<file path="src/rtl/wb_pkg.sv">
// Shared types for the register writeback block.
// Register index, data word, load-buffer entry and defaults.
package wb_pkg;

   localparam int XLEN_DEFAULT         = 32;
   localparam int LOAD_Q_DEPTH_DEFAULT = 2;

   typedef logic [4:0]              reg_idx_t;
   typedef logic [XLEN_DEFAULT-1:0] xlen_t;

   typedef struct packed {
      reg_idx_t rd;
      xlen_t    val;
   } wb_entry_t;

   localparam reg_idx_t REG_X0 = 5'd0;

endpackage

</file>
<file path="src/rtl/wb_load_fifo.sv">
// Synchronous FIFO buffering load results that lose write-port arbitration.
// Ports: clk, reset (sync, active-high), i_push/i_data, i_pop, o_full, o_empty, o_head.
module wb_load_fifo
   import wb_pkg::*;
#(
   parameter int DEPTH = LOAD_Q_DEPTH_DEFAULT
) (
   input  logic      clk,
   input  logic      reset,
   input  logic      i_push,
   input  wb_entry_t i_data,
   input  logic      i_pop,
   output logic      o_full,
   output logic      o_empty,
   output wb_entry_t o_head
);

   localparam int AW = $clog2(DEPTH);

   wb_entry_t       r_mem [DEPTH];
   logic [AW-1:0]   r_wptr;
   logic [AW-1:0]   r_rptr;
   logic [AW:0]     r_count;
   logic            w_push;
   logic            w_pop;

   assign o_full  = (r_count == (AW+1)'(DEPTH));
   assign o_empty = (r_count == '0);
   assign o_head  = r_mem[r_rptr];
   assign w_push  = i_push && !o_full;
   assign w_pop   = i_pop && !o_empty;

   always_ff @(posedge clk) begin
      if (w_push) r_mem[r_wptr] <= i_data;
   end

   // Pointers wrap naturally because DEPTH is a power of two.
   always_ff @(posedge clk) begin
      if (reset) begin
         r_wptr  <= '0;
         r_rptr  <= '0;
         r_count <= '0;
      end else begin
         if (w_push) r_wptr <= r_wptr + 1'b1;
         if (w_pop)  r_rptr <= r_rptr + 1'b1;
         unique case ({w_push, w_pop})
            2'b10:   r_count <= r_count + 1'b1;
            2'b01:   r_count <= r_count - 1'b1;
            default: r_count <= r_count;
         endcase
      end
   end

endmodule

</file>
<file path="src/rtl/reg_writeback.sv">
// Register-file write-port producer: ALU results win, buffered loads fill gaps;
// pending-load scoreboard feeds decode RAW stalls. Ports: clk, reset (sync, high),
// issue_*, alu_*, ld_* (valid/ready), query_rs1/2 -> rs1/2_busy, write_*, wb_err.
// Optional macro REG_WRITEBACK_CHECK_EN enables sticky protocol checking on wb_err.
module reg_writeback
   import wb_pkg::*;
#(
   parameter int LOAD_Q_DEPTH = LOAD_Q_DEPTH_DEFAULT,
   parameter int XLEN         = XLEN_DEFAULT
) (
   input  logic            clk,
   input  logic            reset,
   input  logic            issue_valid,
   input  logic            issue_is_load,
   input  logic [4:0]      issue_rd,
   input  logic            alu_valid,
   input  logic [4:0]      alu_rd,
   input  logic [XLEN-1:0] alu_val,
   input  logic            ld_valid,
   output logic            ld_ready,
   input  logic [4:0]      ld_rd,
   input  logic [XLEN-1:0] ld_val,
   input  logic [4:0]      query_rs1,
   input  logic [4:0]      query_rs2,
   output logic            rs1_busy,
   output logic            rs2_busy,
   output logic            write_en_rd,
   output logic [4:0]      write_rd,
   output logic [XLEN-1:0] write_val,
   output logic            wb_err
);

   logic        w_full;
   logic        w_empty;
   logic        w_push;
   logic        w_pop;
   logic        w_set;
   wb_entry_t   w_in;
   wb_entry_t   w_head;
   logic [31:0] r_pending;
   logic [31:0] w_pend_nxt;

   assign ld_ready = !reset && !w_full;
   assign w_push   = ld_valid && ld_ready;
   assign w_in.rd  = ld_rd;
   assign w_in.val = xlen_t'(ld_val);

   // The buffer drains only in cycles the ALU leaves the port idle.
   assign w_pop = !reset && !alu_valid && !w_empty;
   assign w_set = issue_valid && issue_is_load && (issue_rd != REG_X0);

   wb_load_fifo #(
      .DEPTH (LOAD_Q_DEPTH)
   ) u_fifo (
      .clk     (clk),
      .reset   (reset),
      .i_push  (w_push),
      .i_data  (w_in),
      .i_pop   (w_pop),
      .o_full  (w_full),
      .o_empty (w_empty),
      .o_head  (w_head)
   );

   always_comb begin
      write_en_rd = 1'b0;
      write_rd    = '0;
      write_val   = '0;
      if (!reset && alu_valid) begin
         write_en_rd = (alu_rd != REG_X0);
         write_rd    = alu_rd;
         write_val   = alu_val;
      end else if (w_pop) begin
         write_en_rd = (w_head.rd != REG_X0);
         write_rd    = w_head.rd;
         write_val   = XLEN'(w_head.val);
      end
   end

   // Set after clear so a new load to the same rd stays outstanding.
   always_comb begin
      w_pend_nxt = r_pending;
      if (w_pop) w_pend_nxt[w_head.rd] = 1'b0;
      if (w_set) w_pend_nxt[issue_rd]  = 1'b1;
      w_pend_nxt[REG_X0] = 1'b0;
   end

   always_ff @(posedge clk) begin
      if (reset) r_pending <= '0;
      else       r_pending <= w_pend_nxt;
   end

   // The register file bypass supplies the value in the popping cycle.
   assign rs1_busy = !reset && (query_rs1 != REG_X0) &&
                     r_pending[query_rs1] &&
                     !(w_pop && (w_head.rd == query_rs1));
   assign rs2_busy = !reset && (query_rs2 != REG_X0) &&
                     r_pending[query_rs2] &&
                     !(w_pop && (w_head.rd == query_rs2));

`ifdef REG_WRITEBACK_CHECK_EN
   logic w_alu_bad;
   logic w_ld_bad;
   logic r_err;

   assign w_alu_bad = alu_valid && (alu_rd != REG_X0) && r_pending[alu_rd];
   assign w_ld_bad  = w_push && (ld_rd != REG_X0) && !r_pending[ld_rd];

   always_ff @(posedge clk) begin
      if (reset)                      r_err <= ld_valid;
      else if (w_alu_bad || w_ld_bad) r_err <= 1'b1;
   end

   assign wb_err = r_err;
`else
   assign wb_err = 1'b0;
`endif

endmodule

</file>
<file path="config.mk">
export PLATFORM = asap7
export DESIGN_NAME = reg_writeback
export DESIGN_NICKNAME = d
export VERILOG_FILES = /design/src/rtl/wb_pkg.sv /design/src/rtl/wb_load_fifo.sv /design/src/rtl/reg_writeback.sv
export SDC_FILE = /design/constraint.sdc
export NUM_CORES = 1
export LEC_CHECK = 0
export BUFFER_PORTS_ARGS = -buffer_cell BUFx4_ASAP7_75t_R
export CAP_MARGIN = 20
export CELL_PAD_IN_SITES_DETAIL_PLACEMENT = 1
export CELL_PAD_IN_SITES_GLOBAL_PLACEMENT = 1
export CORE_MARGIN = 2.5
export CORE_UTILIZATION = 43
export CORNER = TC
export CTS_CLUSTER_SIZE = 30
export DETAILED_ROUTE_END_ITERATION = 10
export HOLD_SLACK_MARGIN = 12.0
export PLACE_DENSITY = 0.88
export SYNTH_ARGS = -nofsm -noshare
export SYNTH_HDL_FRONTEND = slang
export SYNTH_SLANG_ARGS = --single-unit
</file>
<file path="constraint.sdc">
# times in ps, capacitances in fF
create_clock -name clk -period 445 [get_ports clk]
set_clock_uncertainty 15 [all_clocks]
set_input_delay 89 -clock clk [delete_from_list [all_inputs] [get_ports clk]]
set_output_delay 89 -clock clk [all_outputs]
set_load 10 [all_outputs]
</file>
==> results of run 1 <==
## layer usage
| metal | share of wire | GRT usage | up-vias |
|---|---|---|---|
| M7 | 0 | 0 | - |
| M2 | 0.37 | 0.162 | 3742 |
| M1 | - | - | 2739 |
| M3 | 0.45 | 0.143 | 396 |
| M4 | 0.11 | 0.0323 | 92 |
| M5 | 0.070 | 0.0358 | 0 |
| M6 | 0 | 0 | 0 |
## state kept, by name (all words and copies together) (netlist names), named ones only
signal and cells:
u_fifo.r_rptr 1, u_fifo.r_mem 74, r_pending 31, u_fifo.r_count 2
u_fifo.r_wptr 1
## layout make-up
cell class / count / area [um2]
Multi-Input combinational cell: 514 / 49.2
Sequential cell: 110 / 32.1
Clock buffer: 10 / 1.04
Timing Repair Buffer: 169 / 17.7
Fill cell: 1439 / 92.8
Tap cell: 104 / 3.03
Tie cell: 1 / 0.0437
Clock inverter: 6 / 1.62
Inverter: 42 / 1.88
## power breakdown
group	switching (W)	total, W	internal [W]
clock	0.000115	0.000169	0.0000539
sequential	0.0000443	0.000417	0.000373
combinational	0.000137	0.000283	0.000146
total	0.000296	0.000869	0.000573
## what timing repair did
action / in CTS / in global routing
gates resized for setup: 14 / 7
pin swaps: 6 / 1
setup buffers: 13 / 1
endpoints found under the setup margin: 31 / 33
cloned: 1 / 0
## per-stage QoR
step	TNS (ps)	util	hold slack (ps)	setup slack (ps)
CTS	-117	0.533	24.5	-25.2
global route	-522	0.535	20.1	-36.2
global placement	0	0.512	50.5	3.59
finish	-161	0.535	25.4	-23.3
floorplan	0	-	49.3	31.7
detailed placement	0	0.512	51.0	2.31
## critical path: stages, from the launching register on
cell	delay, ps
DFFHQNx2	77
BUFx12f	25
AND2x4	19
AOI21x1	12
XNOR2x1	24
OR4x1	39
OA211x2	33
OA211x2	38
BUFx6f	24
## worst paths after layout
kind / cells past startpoint / slack (ps) / to
worst max register to register: 11 / 101 / r_pending[30]
worst max-delay path: 8 / -23 / rs1_busy
worst min-delay path: 2 / 25 / u_fifo.r_mem[0][12]
worst min register to register: 2 / 50 / r_pending[4]
## kinds of logic (layout without fill, tap and decap cells)
kind of cell    count (synthesis)  after routing  synth area share
other cells                     1              1          0.000500
simple gates                  272            272             0.277
flops                         110            110             0.366
xor+xnor                        8              8            0.0153
compound gates                234            234             0.269
buf+inv                        94            227            0.0714
## placed cells by master, fill, tap and decap left out, drive strengths merged, types with 4 or more instances in the layout
| cell type | Yosys | routed |
|---|---|---|
| BUF | 52 | 179 |
| AO21 | 116 | 116 |
| DFFHQN | 110 | 110 |
| NOR2 | 101 | 101 |
| NAND2 | 96 | 96 |
| INV | 42 | 44 |
| AO32 | 39 | 39 |
| OR3 | 34 | 34 |
| OA211 | 33 | 33 |
| OA21 | 29 | 29 |
| AND3 | 21 | 21 |
| AOI21 | 13 | 13 |
| AND2 | 11 | 11 |
| XNOR2 | 7 | 7 |
| OR5 | 4 | 4 |
| CKINVDC | 0 | 4 |
==> summary.md, run 1 <==
| Metric | Value |
|---|---|
| Die area | `371 um2` |
| Unrepaired setup endpoints after global routing | `yes` |
| Vias in the first global route | `6694` |
| Top cells by area, synth | `DFFHQNx1 (37%), AO21x1 (12%), NOR2x1 (10%)` |
| Core ar. | `199 um2` |
| Setup CP Type | `flop to output port` |
| Remaining DRCs | `0` |
| Avg WL per Cell | `2.50 um` |
| Slew headroom | `0.441` |
| Max_cap viols | `0` |
| Final min period | `468 ps` |
| Clock sink count | `110` |
| Max Freq | `2.14 GHz` |
| Diode count | `0` |
| Die width | `19.3 um` |
| Failing checks | `setup timing` |
| Mapped Avg Cell Area | `0.122 um2` |
| Worst setup SP type | `flop` |
| H-Tree Depth | `3` |
| Clk Latency, worst-skew pair | `70 ps` |
| Inst Count DP | `925` |
| WP data arrival | `364 ps` |
| Drt first-iter violations | `136` |
| CTS tree | `built` |
| Number of port buffers | `135` |
| Clock Path Buffers | `2` |
| Fraction of layout cells with a size suffix above 1 | `0.317` |
| M4 wire length | `255 um` |
| Synth Register Bits | `110` |
| Grt ovf | `0` |
| Distinct cells, synth | `30` |
| Most used DFF post-synth | `DFFHQNx1` |
| Router iterations before antenna repair | `4` |
| Most frequent cell after synthesis | `AO21x1` |
| Final Hold Viols | `0` |
| VDD IR max | `2640 uV` |
| Final setup fails | `24` |
| Cts bufs inserted | `9` |
| Initial Utilization | `0.439` |
| M2 WL | `892 um` |
| Largest net degree at the start of global routing | `76` |
| Final ANT Viol Nets | `0` |
| Synth-to-layout area growth | `21.7%` |
| Via density | `7.29` |
| Num ports | `137` |
| Sequential area share after synthesis | `0.366` |
| Die height | `19.3 um` |
| Root Driver | `BUFx4` |
| Asr flop ratio synth | `0` |
| Crit path max fanout | `7` |
| Synth Warn # | `1` |
| Non-Filler Instances | `956` |
| Post-route cell area | `107 um2` |
| Leading area contributor after synthesis | `DFFHQNx1` |
| Post-synth top cells | `AO21x1 (116), DFFHQNx1 (110), NOR2x1 (100)` |
| Reg clk slew, reported paths | `38 ps` |
| GP Congestion | `0.564` |
| Final Worst Setup Slack | `-23.3 ps` |
| Min-delay worst type | `input pin to flop` |
| Post-synth top area share | `0.366` |
| Netlist Area Pre-Place | `87.6 um2` |
| Hold_sp | `ld_val[12]` |
| Setup crit end kind | `output port` |
| Number of cell rows | `52` |
| Worst-Margin Slew | `179 ps` |
| Dpl hpwl | `1770 um` |
| PwrDens | `8150 nW/um2` |
| Routed WL | `2390 um` |
| Post-Synthesis Cells | `719` |
| Total GRT Usage | `0.0762` |
| Total power | `0.000869 W` |
| DR WL M3 | `1070 um` |
| Leakage power | `94.2 nW` |
| Critical Path RT | `341 ps` |
| Syn_nets | `814` |
| Outcome | `complete, but fails checks` |
| First-pass GRT wire length | `3600 um` |
| Final net count | `942` |
| Hold Buf Count CTS | `0` |
| Tcrit/Tclk final | `1.05` |
| Pins over their slew limit | `0` |
| Vias | `6969` |
| Dpl cell area | `102 um2` |
Note: power is estimated with default switching activity, not from simulation.
==> inputs of run 2 (changes only) <==
--- a/config.mk
+++ b/config.mk
@@ -15,7 +15,7 @@
 export CTS_CLUSTER_SIZE = 30
 export DETAILED_ROUTE_END_ITERATION = 10
 export HOLD_SLACK_MARGIN = 12.0
-export PLACE_DENSITY = 0.88
+export PLACE_DENSITY_LB_ADDON = 0.1
 export SYNTH_ARGS = -nofsm -noshare
 export SYNTH_HDL_FRONTEND = slang
 export SYNTH_SLANG_ARGS = --single-unit
==> run 2 against run 1 <==
Largest power group unchanged. Core utilization shrank 0.95 points. Clock power down 9%. Setup slack better by 2.9 ps. The run still ends with setup timing unresolved. First-iteration DRC count up 11%. Largest cell class unchanged. Register-to-register slack improved by 28 ps.
==> summary.md, run 2 (same netlist as run 1, synthesis figures left out) <==
| Metric | Value |
|---|---|
| Leakage power | `92.2 nW (was 94.2 nW)` |
| Setup CP Type | `flop to output port (unchanged)` |
| Largest regs | `u_fifo.r_mem (74), r_pending (31), u_fifo.r_count (2) (unchanged)` |
| Setup crit end kind | `output port (unchanged)` |
| Router iterations before antenna repair | `4 (unchanged)` |
| Remaining DRCs | `0 (unchanged)` |
| Die area | `371 um2 (unchanged)` |
| Final Hold Viols | `0 (unchanged)` |
| H-Tree Depth | `3 (unchanged)` |
| Core ar. | `199 um2 (unchanged)` |
| Hold Path End | `r_pending[5] (was u_fifo.r_mem[0][12])` |
| Number of port buffers | `135 (unchanged)` |
| Total power | `0.000843 W (was 0.000869 W)` |
| M4 wire length | `312 um (was 255 um)` |
| Clk Latency, worst-skew pair | `69 ps (was 70 ps)` |
| Tcrit/Tclk final | `1.05 (about the same)` |
| Max_cap viols | `0 (unchanged)` |
| Number of cell rows | `52 (unchanged)` |
| CTS tree | `built (unchanged)` |
| Synth-to-layout area growth | `19.6% (was 21.7%)` |
| VDD IR max | `2360 uV (was 2640 uV)` |
| Final min period | `465 ps (was 468 ps)` |
| Dpl hpwl | `1910 um (was 1770 um)` |
| Vias | `6992 (was 6969)` |
| Hold path cells | `2 (unchanged)` |
| Fraction of layout cells with a size suffix above 1 | `0.310 (was 0.317)` |
| WP data arrival | `361 ps (was 364 ps)` |
| Min-delay worst type | `input pin to flop (unchanged)` |
| Initial Utilization | `0.439 (unchanged)` |
| Via density | `7.38 (was 7.29)` |
| Final setup fails | `3 (was 24)` |
| Unrepaired setup endpoints after global routing | `yes (unchanged)` |
| Commonest non-fill, non-tap cell in the layout | `BUFx4 (unchanged)` |
| Worst setup SP type | `flop (unchanged)` |
| Sequential Area | `32.1 um2 (unchanged)` |
| Root Driver | `BUFx4 (unchanged)` |
| Hold_sp | `reset (was ld_val[12])` |
| Total GRT Usage | `0.0794 (was 0.0762)` |
| PwrDens | `8050 nW/um2 (was 8150 nW/um2)` |
| Reg2Reg Depth | `7 (was 11)` |
| Multi-input gate area | `49.2 um2 (unchanged)` |
| GP Congestion | `0.559 (was 0.564)` |
| Max Freq | `2.15 GHz (was 2.14 GHz)` |
| Biggest register | `u_fifo.r_mem (unchanged)` |
| Most frequent cells in the layout | `BUFx4 (141), AO21x1 (114), DFFHQNx1 (109), NOR2x1 (100), NAND2x1 (96) (unchanged)` |
| Fillcell total | `1426 (was 1439)` |
| Drt first-iter violations | `151 (was 136)` |
| DR WL M3 | `1040 um (was 1070 um)` |
| Max reg flops | `74 (unchanged)` |
| First-pass GRT wire length | `3720 um (was 3600 um)` |
| Avg WL per Cell | `2.61 um (was 2.50 um)` |
| Die height | `19.3 um (unchanged)` |
| Critical Path RT | `341 ps (about the same)` |
| Pins over their slew limit | `0 (unchanged)` |
| Clock sink count | `110 (unchanged)` |
| Clock Path Buffers | `2 (unchanged)` |
| M2 WL | `993 um (was 892 um)` |
| Reg2reg start | `u_fifo.r_count[0]` |
| Outcome | `complete, but fails checks (unchanged)` |
| Num ports | `137 (unchanged)` |
| Reg clk slew, reported paths | `33 ps (was 38 ps)` |
| Slew headroom | `0.552 (was 0.441)` |
| Hold_ws | `25.5 ps (was 25.4 ps)` |
| Die width | `19.3 um (unchanged)` |
| Crit path max fanout | `7 (unchanged)` |
| Grt ovf | `0 (unchanged)` |
| Failing checks | `setup timing (unchanged)` |
| Worst-Margin Slew | `143 ps (was 179 ps)` |
| Cts bufs inserted | `9 (unchanged)` |
| Final net count | `934 (was 942)` |
| Final ANT Viol Nets | `0 (unchanged)` |
| R2R setup slack | `129 ps (was 101 ps)` |
| Routed WL | `2470 um (was 2390 um)` |
| Vias in the first global route | `6646 (was 6694)` |
| Final Worst Setup Slack | `-20.4 ps (was -23.3 ps)` |
| Diode count | `0 (unchanged)` |
| Reg2reg end | `r_pending[2] (was r_pending[30])` |
| Largest net degree at the start of global routing | `75 (was 76)` |
## run 2: changes by cell type in the layout (fill, tap and decap cells not counted), sizes merged
cell and delta:
INV +1, BUF -7, CKINVDC -3
## run 2: worst max-delay path, cell delays in order (launching register included)
cell	delay, ps
DFFHQNx2	75
BUFx12f	26
AND2x4	19
AOI21x1	29
XNOR2x1	15
OR4x1	34
OA211x2	32
OA211x2	37
BUFx6f	24
## run 2: area by class of cell
| type | count | share of cell area |
|---|---|---|
| inverters | 42 | 0.0178 |
| tie cells | 1 | 0.000418 |
| well taps | 104 | 0.0290 |
| clock inverters | 4 | 0.00655 |
| repair buffers | 161 | 0.159 |
| clock buffers | 11 | 0.0106 |
| multi-input cells | 514 | 0.470 |
| flip-flops and latches | 110 | 0.307 |
## run 2: worst max-delay path by stage
stage / slack (ps) / from / end / cells after the start
global placement: -5 / query_rs1[0] / rs1_busy / 8
floorplan: 32 / query_rs2[1] / rs2_busy / 7
detailed placement: -6 / query_rs1[0] / rs1_busy / 8
finish: -20 / flop / rs1_busy / 8
global route: -33 / flop / rs1_busy / 8
CTS: -22 / flop / rs1_busy / 8
## run 2: timing repair
action                     in CTS  in global routing
setup endpoints to repair       3                 22
setup buffers                   5                  1
pin swaps                       7                  1
hold buffers                    0                  0
gates resized for setup        11                  0
## run 2: routing by layer
layer | vias to the layer above | GRT usage | part of all wire
M7 | - | 0 | 0
M6 | 0 | 0 | 0
M5 | 0 | 0.0280 | 0.050
M4 | 80 | 0.0401 | 0.13
M3 | 435 | 0.139 | 0.42
M2 | 3757 | 0.183 | 0.40
M1 | 2720 | - | -
## run 2: report_power, final
part | switching [W] | internal (W) | total, W
Sequential | 0.0000446 | 0.000373 | 0.000418
Combinational | 0.000135 | 0.000138 | 0.000272
Clock | 0.000103 | 0.0000501 | 0.000153
Total | 0.000282 | 0.000561 | 0.000843
## run 2: through the flow
step                 util  worst slack (ps)  area, um2  cells  setup TNS [ps]
finish              0.525             -20.4        105    947           -39.5
global route        0.525             -33.1        105    947           -78.9
CTS                 0.525             -22.4        105    946           -44.8
detailed placement  0.512             -6.21        102    926           -6.21
global placement    0.512             -4.64        102    926           -4.64
floorplan               -              31.7       87.6    719               0
==> inputs of run 3 (changes only) <==
--- a/config.mk
+++ b/config.mk
@@ -7,15 +7,13 @@
 export LEC_CHECK = 0
 export BUFFER_PORTS_ARGS = -buffer_cell BUFx4_ASAP7_75t_R
 export CAP_MARGIN = 20
-export CELL_PAD_IN_SITES_DETAIL_PLACEMENT = 1
-export CELL_PAD_IN_SITES_GLOBAL_PLACEMENT = 1
 export CORE_MARGIN = 2.5
-export CORE_UTILIZATION = 43
+export CORE_UTILIZATION = 56
 export CORNER = TC
 export CTS_CLUSTER_SIZE = 30
 export DETAILED_ROUTE_END_ITERATION = 10
 export HOLD_SLACK_MARGIN = 12.0
-export PLACE_DENSITY_LB_ADDON = 0.1
+export PLACE_DENSITY = 0.82
 export SYNTH_ARGS = -nofsm -noshare
 export SYNTH_HDL_FRONTEND = slang
 export SYNTH_SLANG_ARGS = --single-unit
==> run 3 against run 2 <==
The flow still finishes with violations (setup timing). Clock-buffer cell count grew 2. Worst hold slack lost 0.088 ps. Sequential share of layout area about the same. Final cell count shrank 1.1%. Fmax hardly changed. Largest cell class unchanged. Largest power group unchanged.
==> summary.md, run 3 (same netlist as run 1, synthesis figures left out) <==
| Metric | Value |
|---|---|
| Die area | `306 um2 (was 371 um2)` |
| Pre-CTS WS | `-3.52 ps (was -6.21 ps)` |
| Hold Buf Count CTS | `0 (unchanged)` |
| Max reg flops | `74 (unchanged)` |
| Pins over their slew limit | `0 (unchanged)` |
| Hold path cells | `2 (unchanged)` |
| Inst Count DP | `914 (was 926)` |
| Dpl hpwl | `1700 um (was 1910 um)` |
| Clock sink count | `110 (unchanged)` |
| Clk Latency, worst-skew pair | `67 ps (was 69 ps)` |
| Worst-Margin Slew | `153 ps (was 143 ps)` |
| Failing checks | `setup timing (unchanged)` |
| Non-Filler Instances | `937 (was 947)` |
| Crit path max fanout | `5 (was 7)` |
| Critical path's largest stage delay | `74 ps (was 75 ps)` |
| Core ar. | `151 um2 (was 199 um2)` |
| WP buf/inv | `2 (unchanged)` |
| Final min period | `465 ps (about the same)` |
| H-Tree Depth | `3 (unchanged)` |
| VDD IR max | `2650 uV (was 2360 uV)` |
| Fraction of layout cells with a size suffix above 1 | `0.312 (was 0.310)` |
| Routed WL | `2210 um (was 2470 um)` |
| Largest net degree at the start of global routing | `76 (was 75)` |
| Leakage power | `92.5 nW (was 92.2 nW)` |
| Die width | `17.5 um (was 19.3 um)` |
| Clock Path Buffers | `2 (unchanged)` |
| WP data arrival | `361 ps (about the same)` |
| Num ports | `137 (unchanged)` |
| Reg clk slew, reported paths | `30 ps (was 33 ps)` |
| Reg2Reg Depth | `10 (was 7)` |
| Final Hold Viols | `0 (unchanged)` |
| Hold_sp | `reset (unchanged)` |
| Router iterations before antenna repair | `4 (unchanged)` |
| Max_cap viols | `0 (unchanged)` |
| GP Congestion | `0.575 (was 0.559)` |
| Setup TNS | `-45.6 ps (was -39.5 ps)` |
| Outcome | `complete, but fails checks (unchanged)` |
| Tcrit/Tclk final | `1.05 (about the same)` |
| Synth-to-layout area growth | `19.5% (was 19.6%)` |
| Avg WL per Cell | `2.36 um (was 2.61 um)` |
| Grt ovf | `0 (unchanged)` |
| Fillcell total | `804 (was 1426)` |
| Core Util, Final | `0.694 (was 0.525)` |
| Biggest register | `u_fifo.r_mem (unchanged)` |
| Root Driver | `BUFx4 (unchanged)` |
| Largest regs | `u_fifo.r_mem (74), r_pending (31), u_fifo.r_count (2) (unchanged)` |
| Vias in the first global route | `6388 (was 6646)` |
| Crit-path cells | `BUFx6f > AND2x4 > AOI21x1 > XNOR2x1 > OR4x1 > OA211x2 > OA211x2 > BUFx6f (was BUFx12f > AND2x4 > AOI21x1 > XNOR2x1 > OR4x1 > OA211x2 > OA211x2 > BUFx6f)` |
| CP max stage cell | `DFFHQNx2 (unchanged)` |
| First-pass GRT wire length | `3360 um (was 3720 um)` |
| Drt first-iter violations | `225 (was 151)` |
| Hold_ws | `25.4 ps (was 25.5 ps)` |
| Min-delay worst type | `input pin to flop (unchanged)` |
| Worst setup SP type | `flop (unchanged)` |
| Setup CP Type | `flop to output port (unchanged)` |
| Initial Utilization | `0.580 (was 0.439)` |
| Reg2reg end | `r_pending[6] (was r_pending[2])` |
| Final net count | `937 (was 934)` |
| PwrDens | `8140 nW/um2 (was 8050 nW/um2)` |
| Max Freq | `2.15 GHz (about the same)` |
| Final ANT Viol Nets | `0 (unchanged)` |
| CTS tree | `built (unchanged)` |
| Critical Path RT | `341 ps (about the same)` |
| Final Worst Setup Slack | `-20.3 ps (was -20.4 ps)` |
| Commonest non-fill, non-tap cell in the layout | `BUFx4 (unchanged)` |
| Final setup fails | `3 (unchanged)` |
| Remaining DRCs | `0 (unchanged)` |
| Via density | `7.54 (was 7.38)` |
| Most frequent cells in the layout | `BUFx4 (139), AO21x1 (115), DFFHQNx1 (109), NOR2x1 (100), NAND2x1 (96) (was BUFx4 (141), AO21x1 (114), DFFHQNx1 (109), NOR2x1 (100), NAND2x1 (96))` |
| Number of cell rows | `45 (was 52)` |
| Cts bufs inserted | `9 (unchanged)` |
| Hold Path End | `u_fifo.r_count[0] (was r_pending[5])` |
| Unrepaired setup endpoints after global routing | `yes (unchanged)` |
| Slew headroom | `0.521 (was 0.552)` |
| CP delay by family, top | `compound AO/OA/AOI/OAI gates (unchanged)` |
| Diode count | `0 (unchanged)` |
| Vias | `7062 (was 6992)` |
| Total GRT Usage | `0.0861 (was 0.0794)` |
| Setup crit end kind | `output port (unchanged)` |
| Die height | `17.5 um (was 19.3 um)` |
| R2R setup slack | `102 ps (was 129 ps)` |
| Number of port buffers | `135 (unchanged)` |
run 3: worst max path at each step:
stage,endpoint,cells after the start,start
finish,rs1_busy,8,flop
global placement,rs1_busy,9,query_rs1[0]
floorplan,rs2_busy,7,query_rs2[1]
detailed placement,rs1_busy,9,query_rs1[0]
global route,rs1_busy,8,flop
CTS,rs1_busy,8,flop
run 3: stage by stage:
stage          instance area [um2]  total power [W]
6_report                       105         0.000851
4_1_cts                        105         0.000850
5_1_grt                        105         0.000874
3_3_place_gp                   102         0.000690
3_5_place_dp                   102         0.000695
2_1_floorplan                 87.6         0.000634
run 3: power breakdown:
group	internal (W)	switching [W]	total [W]	leakage, nW
combinational	0.000141	0.000135	0.000276	65.5
clock	0.0000605	0.0000966	0.000157	2.07
sequential	0.000373	0.0000447	0.000418	25.0
run 3: metal layers:
| metal | routed length [um] | vias to the layer above | share of wire | GRT usage |
|---|---|---|---|---|
| M2 | 796 | 3672 | 0.36 | 0.191 |
| M1 | - | 2730 | - | - |
| M7 | 0 | - | 0 | 0 |
| M4 | 341 | 90 | 0.15 | 0.0423 |
| M6 | 0 | 0 | 0 | 0 |
| M5 | 131 | 0 | 0.059 | 0.0364 |
| M3 | 940 | 570 | 0.43 | 0.154 |
run 3: final cells by class:
class                      instances  area, um2  area share
timing repair buffer             164       16.9       0.162
multi-input combinational        514       49.2       0.470
tie                                1     0.0437    0.000418
sequential                       110       32.1       0.307
clock inverter                     3      0.496     0.00474
clock buffer                      13       1.43      0.0137
inverter                          42       1.87      0.0178
tap                               90       2.62      0.0251
run 3: worst register-to-register path: stages, from the launching register on:
cell and delay, ps:
DFFHQNx2 78, BUFx6f 30, AND2x4 20, AOI21x1 18, BUFx3 26, BUFx6f 17
BUFx3 18, AND3x1 51, AO21x1 31, OA21x2 23, NOR2x1 10
run 3: what timing repair did:
item	CTS	global route
pin swaps	5	3
resized for setup	13	4
setup endpoints to repair	26	27
setup buffers	7	0
